**src/rtl/dbg_req_demux_pkg.sv**
```systemverilog
// Shared types and constants for the debug request demultiplexer.
package dbg_req_demux_pkg;

  localparam int unsigned DBG_DATA_W = 32;

  // Transaction states; the top uses 2-bit localparam aliases of these.
  typedef enum logic [1:0] {
    ST_IDLE  = 2'd0,
    ST_ISSUE = 2'd1,
    ST_WAIT  = 2'd2,
    ST_RESP  = 2'd3
  } state_e;

  // Request fields latched at accept time and replayed to the target.
  typedef struct packed {
    logic [DBG_DATA_W-1:0] addr;
    logic [DBG_DATA_W-1:0] wdata;
    logic                  we;
  } dbg_req_t;

endpackage

```
**src/rtl/dbg_timeout_cnt.sv**
```systemverilog
// Transaction timeout counter for dbg_req_demux.
// Only built with DBG_REQ_DEMUX_TIMEOUT_EN defined (its only user is guarded the same way).
`ifdef DBG_REQ_DEMUX_TIMEOUT_EN
module dbg_timeout_cnt #(
  parameter int unsigned CNT_W = 8,
  parameter int unsigned LIMIT = 255
) (
  input  logic             clk,
  input  logic             rst_n,
  input  logic             clear,
  input  logic             enable,
  output logic [CNT_W-1:0] count,
  output logic             expired
);

  // Count cycles spent in the outstanding phase; clear wins over enable.
  always_ff @(posedge clk or negedge rst_n) begin
    if (!rst_n) begin
      count <= '0;
    end else if (clear) begin
      count <= '0;
    end else if (enable) begin
      count <= count + CNT_W'(1);
    end
  end

  // Fires in the cycle whose closing edge brings the count to LIMIT.
  assign expired = enable && (count == CNT_W'(LIMIT - 1));

endmodule
`endif

```
**src/rtl/dbg_req_demux.sv**
```systemverilog
// Debug request demultiplexer: routes one debugger request to the CSR port
// (target 0) or the data memory port (target 1) by address bit SEL_BIT and
// returns that target's response as a one-cycle pulse.
// Optional: DBG_REQ_DEMUX_TIMEOUT_EN adds an error response after
// TIMEOUT_CYCLES cycles outstanding; without it the block waits forever.
module dbg_req_demux
  import dbg_req_demux_pkg::*;
#(
  parameter int unsigned SEL_BIT        = 28,
  parameter int unsigned TIMEOUT_CYCLES = 255,
  parameter int unsigned CNT_W          = 8
) (
  input  logic                  clk,
  input  logic                  rst_n,
  input  logic                  req_valid,
  output logic                  req_ready,
  input  logic [DBG_DATA_W-1:0] req_addr,
  input  logic [DBG_DATA_W-1:0] req_wdata,
  input  logic                  req_we,
  output logic                  rsp_valid,
  output logic [DBG_DATA_W-1:0] rsp_rdata,
  output logic                  rsp_err,
  output logic                  busy,
  output logic                  t0_valid,
  input  logic                  t0_ready,
  output logic [DBG_DATA_W-1:0] t0_addr,
  output logic [DBG_DATA_W-1:0] t0_wdata,
  output logic                  t0_we,
  input  logic                  t0_rvalid,
  input  logic [DBG_DATA_W-1:0] t0_rdata,
  output logic                  t1_valid,
  input  logic                  t1_ready,
  output logic [DBG_DATA_W-1:0] t1_addr,
  output logic [DBG_DATA_W-1:0] t1_wdata,
  output logic                  t1_we,
  input  logic                  t1_rvalid,
  input  logic [DBG_DATA_W-1:0] t1_rdata
);

  localparam logic [1:0] IDLE  = 2'(ST_IDLE);
  localparam logic [1:0] ISSUE = 2'(ST_ISSUE);
  localparam logic [1:0] WAIT  = 2'(ST_WAIT);
  localparam logic [1:0] RESP  = 2'(ST_RESP);

  logic [1:0]            state_q;
  logic [1:0]            state_nxt;
  dbg_req_t              req_q;
  logic                  sel_q;
  logic                  accept_c;
  logic                  handshake_c;
  logic                  resp_cap_c;
  logic                  timeout_c;
  logic                  sel_ready_c;
  logic                  sel_rvalid_c;
  logic [DBG_DATA_W-1:0] sel_rdata_c;

  // Only the selected target's handshake and response are ever observed.
  assign sel_ready_c  = sel_q ? t1_ready  : t0_ready;
  assign sel_rvalid_c = sel_q ? t1_rvalid : t0_rvalid;
  assign sel_rdata_c  = sel_q ? t1_rdata  : t0_rdata;

  // Ready is a state decode gated by reset so it is low while reset is held.
  assign req_ready = rst_n && (state_q == IDLE);
  assign busy      = (state_q != IDLE);

  // Both targets see the latched fields; only the selected one gets valid.
  assign t0_addr  = req_q.addr;
  assign t0_wdata = req_q.wdata;
  assign t0_we    = req_q.we;
  assign t1_addr  = req_q.addr;
  assign t1_wdata = req_q.wdata;
  assign t1_we    = req_q.we;

`ifdef DBG_REQ_DEMUX_TIMEOUT_EN
  logic [CNT_W-1:0] tmo_count_unused;
  logic             tmo_en_c;

  assign tmo_en_c = (state_q == ISSUE) || (state_q == WAIT);

  dbg_timeout_cnt #(
    .CNT_W (CNT_W),
    .LIMIT (TIMEOUT_CYCLES)
  ) u_tmo (
    .clk     (clk),
    .rst_n   (rst_n),
    .clear   (accept_c),
    .enable  (tmo_en_c),
    .count   (tmo_count_unused),
    .expired (timeout_c)
  );

  // Error flag: set by a timeout, cleared by a real response, held otherwise.
  always_ff @(posedge clk or negedge rst_n) begin
    if (!rst_n) begin
      rsp_err <= 1'b0;
    end else if (timeout_c) begin
      rsp_err <= 1'b1;
    end else if (resp_cap_c) begin
      rsp_err <= 1'b0;
    end
  end
`else
  logic [CNT_W-1:0] cfg_unused;

  assign cfg_unused = CNT_W'(TIMEOUT_CYCLES);
  assign timeout_c  = 1'b0;
  assign rsp_err    = 1'b0;
`endif

  // State register.
  always_ff @(posedge clk or negedge rst_n) begin
    if (!rst_n) begin
      state_q <= IDLE;
    end else begin
      state_q <= state_nxt;
    end
  end

  // Next-state and transfer strobes; a timeout overrides ready/rvalid.
  always_comb begin
    state_nxt   = state_q;
    accept_c    = 1'b0;
    handshake_c = 1'b0;
    resp_cap_c  = 1'b0;
    case (state_q)
      IDLE: begin
        if (req_valid) begin
          accept_c  = 1'b1;
          state_nxt = ISSUE;
        end
      end
      ISSUE: begin
        if (timeout_c) begin
          state_nxt = RESP;
        end else if (sel_ready_c) begin
          handshake_c = 1'b1;
          state_nxt   = WAIT;
        end
      end
      WAIT: begin
        if (timeout_c) begin
          state_nxt = RESP;
        end else if (sel_rvalid_c) begin
          resp_cap_c = 1'b1;
          state_nxt  = RESP;
        end
      end
      RESP: begin
        state_nxt = IDLE;
      end
      default: begin
        state_nxt = IDLE;
      end
    endcase
  end

  // Request latch, target valids and response registers.
  always_ff @(posedge clk or negedge rst_n) begin
    if (!rst_n) begin
      req_q     <= '0;
      sel_q     <= 1'b0;
      t0_valid  <= 1'b0;
      t1_valid  <= 1'b0;
      rsp_valid <= 1'b0;
      rsp_rdata <= '0;
    end else begin
      rsp_valid <= (state_nxt == RESP);
      if (accept_c) begin
        req_q.addr  <= req_addr;
        req_q.wdata <= req_wdata;
        req_q.we    <= req_we;
        sel_q       <= req_addr[SEL_BIT];
        t0_valid    <= ~req_addr[SEL_BIT];
        t1_valid    <= req_addr[SEL_BIT];
      end else if (handshake_c || timeout_c) begin
        t0_valid <= 1'b0;
        t1_valid <= 1'b0;
      end
      if (resp_cap_c) begin
        rsp_rdata <= req_q.we ? '0 : sel_rdata_c;
      end else if (timeout_c) begin
        rsp_rdata <= '0;
      end
    end
  end

endmodule

```
**config.mk**
```make
export PLATFORM = asap7
export DESIGN_NAME = dbg_req_demux
export DESIGN_NICKNAME = d
export VERILOG_FILES = /design/src/rtl/dbg_req_demux_pkg.sv /design/src/rtl/dbg_timeout_cnt.sv /design/src/rtl/dbg_req_demux.sv
export SDC_FILE = /design/constraint.sdc
export NUM_CORES = 1
export LEC_CHECK = 0
export BUFFER_PORTS_ARGS = -buffer_cell BUFx2_ASAP7_75t_R
export CORE_ASPECT_RATIO = 1.2
export CORE_MARGIN = 1
export CORE_UTILIZATION = 45
export CORNER = TC
export DETAILED_ROUTE_END_ITERATION = 6
export PLACE_DENSITY = 0.77
export SLEW_MARGIN = 5
export SYNTH_ARGS = -nofsm -noshare
export SYNTH_HDL_FRONTEND = slang
export SYNTH_SLANG_ARGS = --single-unit
```
**constraint.sdc**
```tcl
# times in ps, capacitances in fF
create_clock -name clk -period 280 [get_ports clk]
set_input_delay 14 -clock clk [delete_from_list [all_inputs] [get_ports clk]]
set_output_delay 14 -clock clk [all_outputs]
set_load 0.5 [all_outputs]
```
Word-level counts from Yosys, hierarchy flattened
Index checks and enable logic that the tools add are counted.
W data, S select, Z words.
Storage, ports and cells
  logic and storage cells: 36
  bits in registers: 103
  bits of input ports: 136
  output and inout bits: 168
Cells by class
  equal/unequal tests: 4
  multiplexer cells: 18
  reduce and logical (&&, ||, !) cells: 4
  bitwise gates (word level): 1
Operators with widths (number)
  $mux W32: 3
  $mux W1: 11
  $pmux W2 S4: 1
  $eq A2 B2 Y1 const B: 3
  $mux W2: 3
  $reduce_bool A2 Y1: 2
  $eq A2 B1 Y1 const B: 1
  $logic_not A2 Y1: 1
  $logic_and A1 B1 Y1: 1
  $not A1 Y1: 1

Longest topological paths before layout
Gate-level depths: netlist of run 1.
  depth in word-level cells: 5
  gate-level depth with buffers: 5
  gate-level depth less buffers: 5

Least setup slack after synthesis of run 1
No wires, ideal clock.
  path type: reg2reg
  from: register, netlist name t0_addr[28]
  to: register rsp_rdata[21]
  library setup time: 18.8 ps
  required time: 261.2 ps
  stages on the path, launching flop included: 6
  slack: 43.5 ps
  period minus slack after synthesis: 236.5 ps
  arrival: 217.8 ps
  path buffers: 1
  cell sequence: DFFASRHQNx1 INVx2 AO21x2 BUFx2 AND4x1 AO21x2
RTL lines
  to (signal assigned): RTL line dbg_req_demux.sv:180  | rsp_rdata <= req_q.we ? '0 : sel_rdata_c;
  to (decl): RTL line dbg_req_demux.sv:21  | output logic [DBG_DATA_W-1:0] rsp_rdata,

==> metrics.txt, run 1 <==
outcome finished clean; Worst-Skew Late Latency between 60 and 70 ps; final setup TNS 0 ps; Setup CP Type flip-flop to flip-flop; fin area 114 um^2; Clock power frac 0.107; Worst setup EP type flip-flop; post-route ant nets 0; critical-path cell list INVx2 -> BUFx3 -> AOI21x1 -> OR3x1 -> AO22x2 -> BUFx2; total power ~2.2 mW; Fmax between 3 and 4 GHz; first-pass GRT wire length between 3 and 4 mm; Post-DP HPWL 1.47 mm; most frequent cells in the layout BUFx2 (470), AO21x1 (118), INVx1 (103), DFFASRHQNx1 (102), TIEHIx1 (102); Crit-path slowest cell DFFASRHQNx1; # DRC 0; count of cell types in the netlist 21; CP top delay family buffers and inverters; row count between 50 and 60; clk_skew around 4.6 ps; WP buf/inv 3; final wirelength 2.14 mm; CP Launch Type flip-flop; IO buf count 302; Tightest Pin Transition between 80 and 90 ps; area growth from synthesis to layout 50.0%; unrepaired setup endpoints after global routing false; Finished Layout Cells roughly 1200; DR vias a little over 7000; H-tree depth 3; IR Drop Worst-Case VDD roughly 5200 uV; core area about 170 um^2; Leakage about 83 nW; P_int 1.40 mW; CTS tree done; Core Util, Final 0.688; # diodes 0; io pins roughly 300; most common cell after layout, fill and taps aside BUFx2; initial drt markers about 190; Avg WL per Cell between 1.5 and 2 um; Yosys reg bits 102; WL M3 1.00 mm; Hold Path Class primary input to flip-flop; PD cells approximately 19000 mW/mm^2; Setup Fix Bufs, Post-CTS 0; clk slew on worst S/H paths slightly below 30 ps; maxcap violations 0; WP data arrival around 330 ps; Tcrit/Tclk final 0.939; first drt pass iteration count 4; Final Hold Fails 0; Die Ht approximately 16 um; Tmin final 263 ps; Clk Tree Root Cell BUFx4; NetSw just under 0.8 mW; CP peak stage delay around 77 ps; pre-CTS setup slack 38.9 ps; sw frac 0.358; vias in the first global route between 6000 and 7000; largest net degree at the start of global routing just over 50; Comb power frac 0.554; depth of the most critical reg-to-reg path 6; crit-path max FO 36; Seq pwr share 0.339; worst setup margin about 17 ps; remaining global-route overflow 0; Slew Viols, Final 0; WP depth 6; WL M4 approximately 290 um; wl on M2 around 700 um; Placed Cells about 1000; vias per cell 6.00; Die ar. about 220 um^2; # setup viols final 0; Post-CTS Resized 0; sequential element share of the synthesized area 0.510; Die X roughly 14 um; TritonCTS buffer count 9; CTS Hold Bufs 169; hold depth 5; hold_ws about 2.4 ps; Post-Syn Instances approximately 580; Max transition margin 0.723; Synth Area per Inst ~0.13 um^2; Critical Path RT approximately 340 ps; Mapped Area 75.8 um^2; CTS sink cnt between 100 and 150; clock buffer depth 2; share of cells above drive strength 1 0.570; Synth Warn # 1; GRT Util Overall 0.115; # nets final 1219; Initial Util 0.459; area post-placement 99.6 um^2; RePlAce Congestion approximately 0.58
## layer usage
layer / track usage / vias up / part of all wire
M6: 0 / 0 / 0
M4: 0.0463 / 178 / 0.13
M7: 0 / - / 0
M3: 0.229 / 649 / 0.47
M1: - / 2650 / -
M5: 0.0475 / 0 / 0.071
M2: 0.245 / 3670 / 0.33
## kinds of logic (layout without fill, tap and decap cells)
logic type,count (synthesis),count (layout),share of synthesized area
AOI/OAI and AO/OA,134,134,0.159
buffers and inverters,204,607,0.158
DFF,102,102,0.510
other,2,103,0.00115
and+or+nand+nor,142,142,0.172
## worst paths after layout
kind | from | to | slack [ps]
min in group asynchronous | rst_n | t0_addr[11] | 15
max in group asynchronous | rst_n | rsp_rdata[30] | 227
hold / removal | t0_ready | state_q[1] | 2
setup reg to reg | t0_addr[28] | t1_valid | 17
hold reg to reg | rsp_rdata[11] | rsp_rdata[11] | 69
setup / recovery | t0_addr[28] | t1_valid | 17
## synthesized netlist by cell type (all sizes together)
library cell | number | area (um^2)
INV | 105 | 4.62
OR3 | 3 | 0.262
BUF | 99 | 7.38
TIELO | 1 | 0.0437
OA21 | 1 | 0.102
NOR2 | 2 | 0.175
NAND2 | 2 | 0.292
AND2 | 99 | 8.66
AOI21 | 1 | 0.117
TIEHI | 1 | 0.0437
OAI21 | 1 | 0.117
AND4 | 32 | 3.27
DFFASRHQN | 102 | 38.7
AO21 | 129 | 11.4
AO22 | 2 | 0.292
AND3 | 3 | 0.262
OR2 | 1 | 0.0875
## flip-flops by register name, summed over array words and instances (netlist names)
register,flops
rsp_valid,1
state_q,2
t0_wdata,32
rsp_rdata,32
t0_valid,1
t0_addr,32
t0_we,1
t1_valid,1
## tightest hold or removal path, cell delays in order
cell and delay [ps]:
BUFx2 15, AND2x2 18, AOI21x1 9, OR3x1 22, OAI21x1 9
## power by group through the flow
stage | Combinational, mW | Clock (mW) | Sequential [mW]
2_1_floorplan | 0.811 | 0 | 0.750
3_3_place_gp | 1.15 | 0 | 0.748
3_5_place_dp | 1.15 | 0 | 0.751
4_1_cts | 1.20 | 0.239 | 0.737
5_1_grt | 1.27 | 0.247 | 0.747
6_report | 1.21 | 0.233 | 0.738
## cell type report
| class | instances | area [um^2] |
|---|---|---|
| Clock buffer | 10 | 1.09 |
| Clock inverter | 6 | 0.744 |
| Fill cell | 821 | 51.5 |
| Inverter | 105 | 4.62 |
| Multi-Input combinational cell | 276 | 25.1 |
| Sequential cell | 102 | 38.7 |
| Tap cell | 104 | 3.03 |
| Tie cell | 103 | 4.51 |
| Timing Repair Buffer | 486 | 36.0 |
(Power assumes the default switching activity.)
==> run 2: changes to the inputs <==
PLACE_DENSITY = 0.78   (was 0.77)
==> run 2 against run 1 <==
  * Combinational power barely moved
  * Global-route usage rose by 0.14 points
  * Clock power rose by 6%
  * Non-clock buffer count fell by 3
  * Sequential share of layout area barely moved
  * Sequential power barely moved
  * Routed wire length rose by 1.6%
  * Worst hold slack improved by 2.0 ps
  * Critical endpoint is now t1_we
==> metrics.txt, run 2 (same netlist as run 1, synthesis figures left out) <==
outcome finished clean; first drt pass iteration count 4 (unchanged); most frequent cells in the layout BUFx2 (468), AO21x1 (118), INVx1 (103), DFFASRHQNx1 (102), TIEHIx1 (102); CP peak stage delay 85 ps (+9 ps); H-tree depth 3 (unchanged); clk_skew 4.41 ps (-0.137 ps); # nets final 1216 (-0.25%); Fmax 3.87 GHz (+1.7%); WL M4 252 um (-13%); fin area 114 um^2 (about the same); worst setup margin 21.6 ps (+4.36 ps); WL M3 1.08 mm (+7.5%); core area 165 um^2 (unchanged); wl on M2 651 um (-6.6%); Placed Cells 1006 (-0.099%); Finished Layout Cells 1189 (-0.25%); worst reg2reg startpoint t0_addr[28]; WP data arrival 244 ps (-82 ps); PD cells 19400 mW/mm^2 (+1.2%); CTS Hold Bufs 166 (-1.8%); row count 52 (unchanged); Post-DP HPWL 1.49 mm (+1.6%); CTS tree done; share of cells above drive strength 1 0.569 (-0.00119); Setup CP Type flip-flop to output port; first-pass GRT wire length 3.35 mm (+0.33%); vias per cell 5.96 (-0.58%); Setup Fix Bufs, Post-CTS 0 (unchanged); Tmin final 258 ps (-4.36 ps); area post-placement 99.5 um^2 (about the same); unrepaired setup endpoints after global routing false; maxcap violations 0 (unchanged); Post-CTS Resized 0 (unchanged); pre-CTS setup slack 34.7 ps (-4.22 ps); WP buf/inv 3 (unchanged); Max transition margin 0.0457 (-0.677); post-route ant nets 0 (unchanged); Tightest Pin Transition 305 ps (+217 ps); clk slew on worst S/H paths 29 ps (about the same); final wirelength 2.17 mm (+1.6%); CTS sink cnt 102 (unchanged); # DRC 0 (unchanged); Hold Path Class primary input to asynchronous set/reset pin; vias in the first global route 6994 (+1.6%); area growth from synthesis to layout 49.9% (about the same); crit-path max FO 28 (-22%); Leakage 83.1 nW (about the same); Critical Path RT 266 ps (-78 ps); CP startpoint t0_we; Tcrit/Tclk final 0.923 (-0.0156); Die X 13.9 um (unchanged); # setup viols final 0 (unchanged); # diodes 0 (unchanged); Clk Tree Root Cell BUFx4; Die ar. 225 um^2 (unchanged); RePlAce Congestion 0.562 (-2.5%); final setup TNS 0 ps (unchanged); Worst-Skew Late Latency 66 ps (about the same); Slew Viols, Final 0 (unchanged); IO buf count 302 (unchanged); io pins 304 (unchanged); IR Drop Worst-Case VDD 5420 uV (+4.6%); TritonCTS buffer count 9 (unchanged); DR vias 7088 (-0.83%); clock buffer depth 2 (unchanged); CP Launch Type flip-flop; initial drt markers 216 (+16%); largest net degree at the start of global routing 103 (+100%); Final Hold Fails 0 (unchanged); remaining global-route overflow 0 (unchanged); Die Ht 16.2 um (unchanged); CP top delay family buffers and inverters; Avg WL per Cell 1.83 um (+1.9%); critical-path cell list BUFx6f -> INVx1 -> BUFx2; Initial Util 0.459 (unchanged); GRT Util Overall 0.116 (+0.00144); Crit-path slowest cell DFFASRHQNx1; most common cell after layout, fill and taps aside BUFx2; Worst setup EP type output port
-- run 2: final timing paths --
| kind | endpoint | slack (ps) | cells past startpoint |
|---|---|---|---|
| max | t1_we | 22 | 3 |
| min | rsp_rdata[4] | 4 | 5 |
| max reg2reg | t1_valid | 25 | 6 |
| min reg2reg | rsp_rdata[0] | 68 | 2 |
| max in group asynchronous | rsp_rdata[1] | 169 | 5 |
| min in group clk | t0_valid | 5 | 5 |
-- run 2: power by group --
group | switching (mW) | leakage (nW) | internal [mW]
sequential | 0.0658 | 17.0 | 0.675
combinational | 0.569 | 63.9 | 0.644
clock | 0.150 | 2.20 | 0.0953
-- run 2: per-layer routing --
metal / GRT usage / share of wire
M2: 0.218 / 0.30
M7: 0 / 0
M6: 0 / 0
M4: 0.0436 / 0.12
M5: 0.0616 / 0.089
M3: 0.248 / 0.49
-- run 2: worst register-to-register path, stage by stage, from the launching register on --
cell and delay, ps:
DFFASRHQNx1 75, INVx2 14, BUFx3 46, AOI21x1 28, OR3x1 42, AO22x2 32
BUFx2 19
-- run 2: layout make-up --
type	instances	area [um^2]
inverters	105	4.62
tie cells	103	4.51
flip-flops and latches	102	38.7
well taps	104	3.03
multi-input cells	276	25.1
clock inverters	5	0.685
repair buffers	483	35.8
clock buffers	11	1.30
fillers	812	51.6
-- run 2: stage by stage --
step | hold WS [ps] | util | power [mW]
after floorplan | -7.16 | - | 1.56
after global placement | 42.3 | 0.602 | 1.90
after detailed placement | 43.1 | 0.602 | 1.91
after CTS | 0.700 | 0.687 | 2.19
after global routing | 0.570 | 0.688 | 2.28
final | 4.41 | 0.688 | 2.20
==> run 3: changes to the inputs <==
RECOVER_POWER = 100   (was not set)
==> run 3 against run 2 <==
  * The flow now finishes with violations (slew limit)
  * Routed wire length unchanged
  * Global-route usage is the same
  * Sequential power is essentially flat
  * Flip-flop and latch count is the same
  * Critical endpoint is now rsp_rdata[24]
  * Highest routed layer unchanged
==> metrics.txt, run 3 (same netlist as run 1, synthesis figures left out) <==
outcome finished with violations; failing checks slew limit; hold_ws 4.25 ps (-0.163 ps); DR vias 7082 (-0.085%); row count 52 (unchanged); post-route ant nets 0 (unchanged); # DRC 0 (unchanged); Avg WL per Cell 1.83 um (unchanged); io pins 304 (unchanged); most frequent cells in the layout BUFx2 (474), AO21x1 (118), INVx1 (104), DFFASRHQNx1 (102), TIEHIx1 (102); maxcap violations 0 (unchanged); CTS tree done; Max transition margin -0.638 (-0.684); # nets final 1216 (unchanged); clock buffer depth 2 (unchanged); final wirelength 2.17 mm (unchanged); H-tree depth 3 (unchanged); worst setup path endpoint rsp_rdata[24]; Core Util, Final 0.687 (-0.00106); wl on M2 650 um (-0.15%); Die ar. 225 um^2 (unchanged); Tmin final 268 ps (+9.70 ps); share of cells above drive strength 1 0.567 (-0.00184); IR Drop Worst-Case VDD 5410 uV (-0.18%); Worst-Skew Late Latency 66 ps (about the same); CTS Hold Bufs 166 (unchanged); Placed Cells 1006 (unchanged); crit-path max FO 22 (-21%); Worst R2R Setup Slack 12 ps (-14 ps); Die X 13.9 um (unchanged); Final Hold Fails 0 (unchanged); WL M3 1.08 mm (unchanged); worst reg2reg startpoint state_q[0]; # diodes 0 (unchanged); Hold Path Class primary input to flip-flop; fin area 113 um^2 (-0.15%); first drt pass iteration count 4 (unchanged); # setup viols final 0 (unchanged); RR Endpoint rsp_rdata[24]; Finished Layout Cells 1189 (unchanged); unrepaired setup endpoints after global routing false; Leakage 82.6 nW (-0.56%); Critical Path RT 331 ps (+65 ps); Post-DP HPWL 1.49 mm (unchanged); vias in the first global route 6994 (unchanged); area post-placement 99.5 um^2 (unchanged); PD cells 19400 mW/mm^2 (about the same); Fmax 3.73 GHz (-3.6%); CTS sink cnt 102 (unchanged); clk slew on worst S/H paths 29 ps (about the same); vias per cell 5.96 (about the same); most common cell after layout, fill and taps aside BUFx2; remaining global-route overflow 0 (unchanged); CP startpoint state_q[0]; Clk Tree Root Cell BUFx4; Slew Viols, Final 103 (+103); Initial Util 0.459 (unchanged); first-pass GRT wire length 3.35 mm (unchanged); core area 165 um^2 (unchanged); largest net degree at the start of global routing 103 (unchanged); initial drt markers 216 (unchanged); Worst setup EP type flip-flop; WL M4 253 um (+0.40%); total power 2.20 mW (-0.15%); TritonCTS buffer count 9 (unchanged); clk_skew 4.42 ps (+0.00948 ps); depth of the most critical reg-to-reg path 4 (-2); Post-CTS Resized 0 (unchanged); Setup Fix Bufs, Post-CTS 0 (unchanged); pre-CTS setup slack 34.7 ps (unchanged); IO buf count 302 (unchanged); Setup CP Type flip-flop to flip-flop; Die Ht 16.2 um (unchanged); RePlAce Congestion 0.562 (unchanged); Tightest Pin Transition 524 ps (+219 ps); worst setup margin 11.9 ps (-9.70 ps); WP data arrival 319 ps (+75 ps); area growth from synthesis to layout 49.7%; final setup TNS 0 ps (unchanged); Tcrit/Tclk final 0.958 (+0.0346); CP Launch Type flip-flop; GRT Util Overall 0.116 (unchanged)
[run 3: routing by layer]
metal / track usage / part of all wire
M7: 0 / 0
M6: 0 / 0
M5: 0.0616 / 0.089
M4: 0.0436 / 0.12
M3: 0.248 / 0.49
M2: 0.218 / 0.30
[run 3: layout make-up]
cell class	count	area (um^2)
clock buffers	11	1.30
clock inverters	5	0.685
fillers	818	51.8
inverters	105	4.61
multi-input cells	276	25.1
flip-flops and latches	102	38.7
well taps	104	3.03
tie cells	103	4.51
repair buffers	483	35.6
[run 3: how the worst min path moves through the flow]
stage                       startpoint            to  slack [ps]  cells after the start
final                     req_addr[28]      t0_valid           4                      5
after global routing          t0_ready    state_q[1]       0.004                      5
after CTS                 req_addr[28]      t0_valid         0.7                      5
after global placement    req_addr[28]      t1_valid          42                      2
after detailed placement  req_addr[28]      t1_valid          43                      2
after floorplan                  rst_n  rsp_rdata[0]          -7                      0
[run 3: worst max-delay path, stage by stage (launching register included)]
cell	delay, ps
DFFASRHQNx1	86
AND2x2	54
NAND2x2	20
BUFx2	50
AO21x2	36
[run 3: where the power goes]
part	internal (mW)	switching, mW	total, mW	leakage (nW)
registers	0.676	0.0658	0.741	17.0
clock network	0.0953	0.150	0.246	2.20
logic	0.641	0.569	1.21	63.5
total	1.41	0.785	2.20	82.6
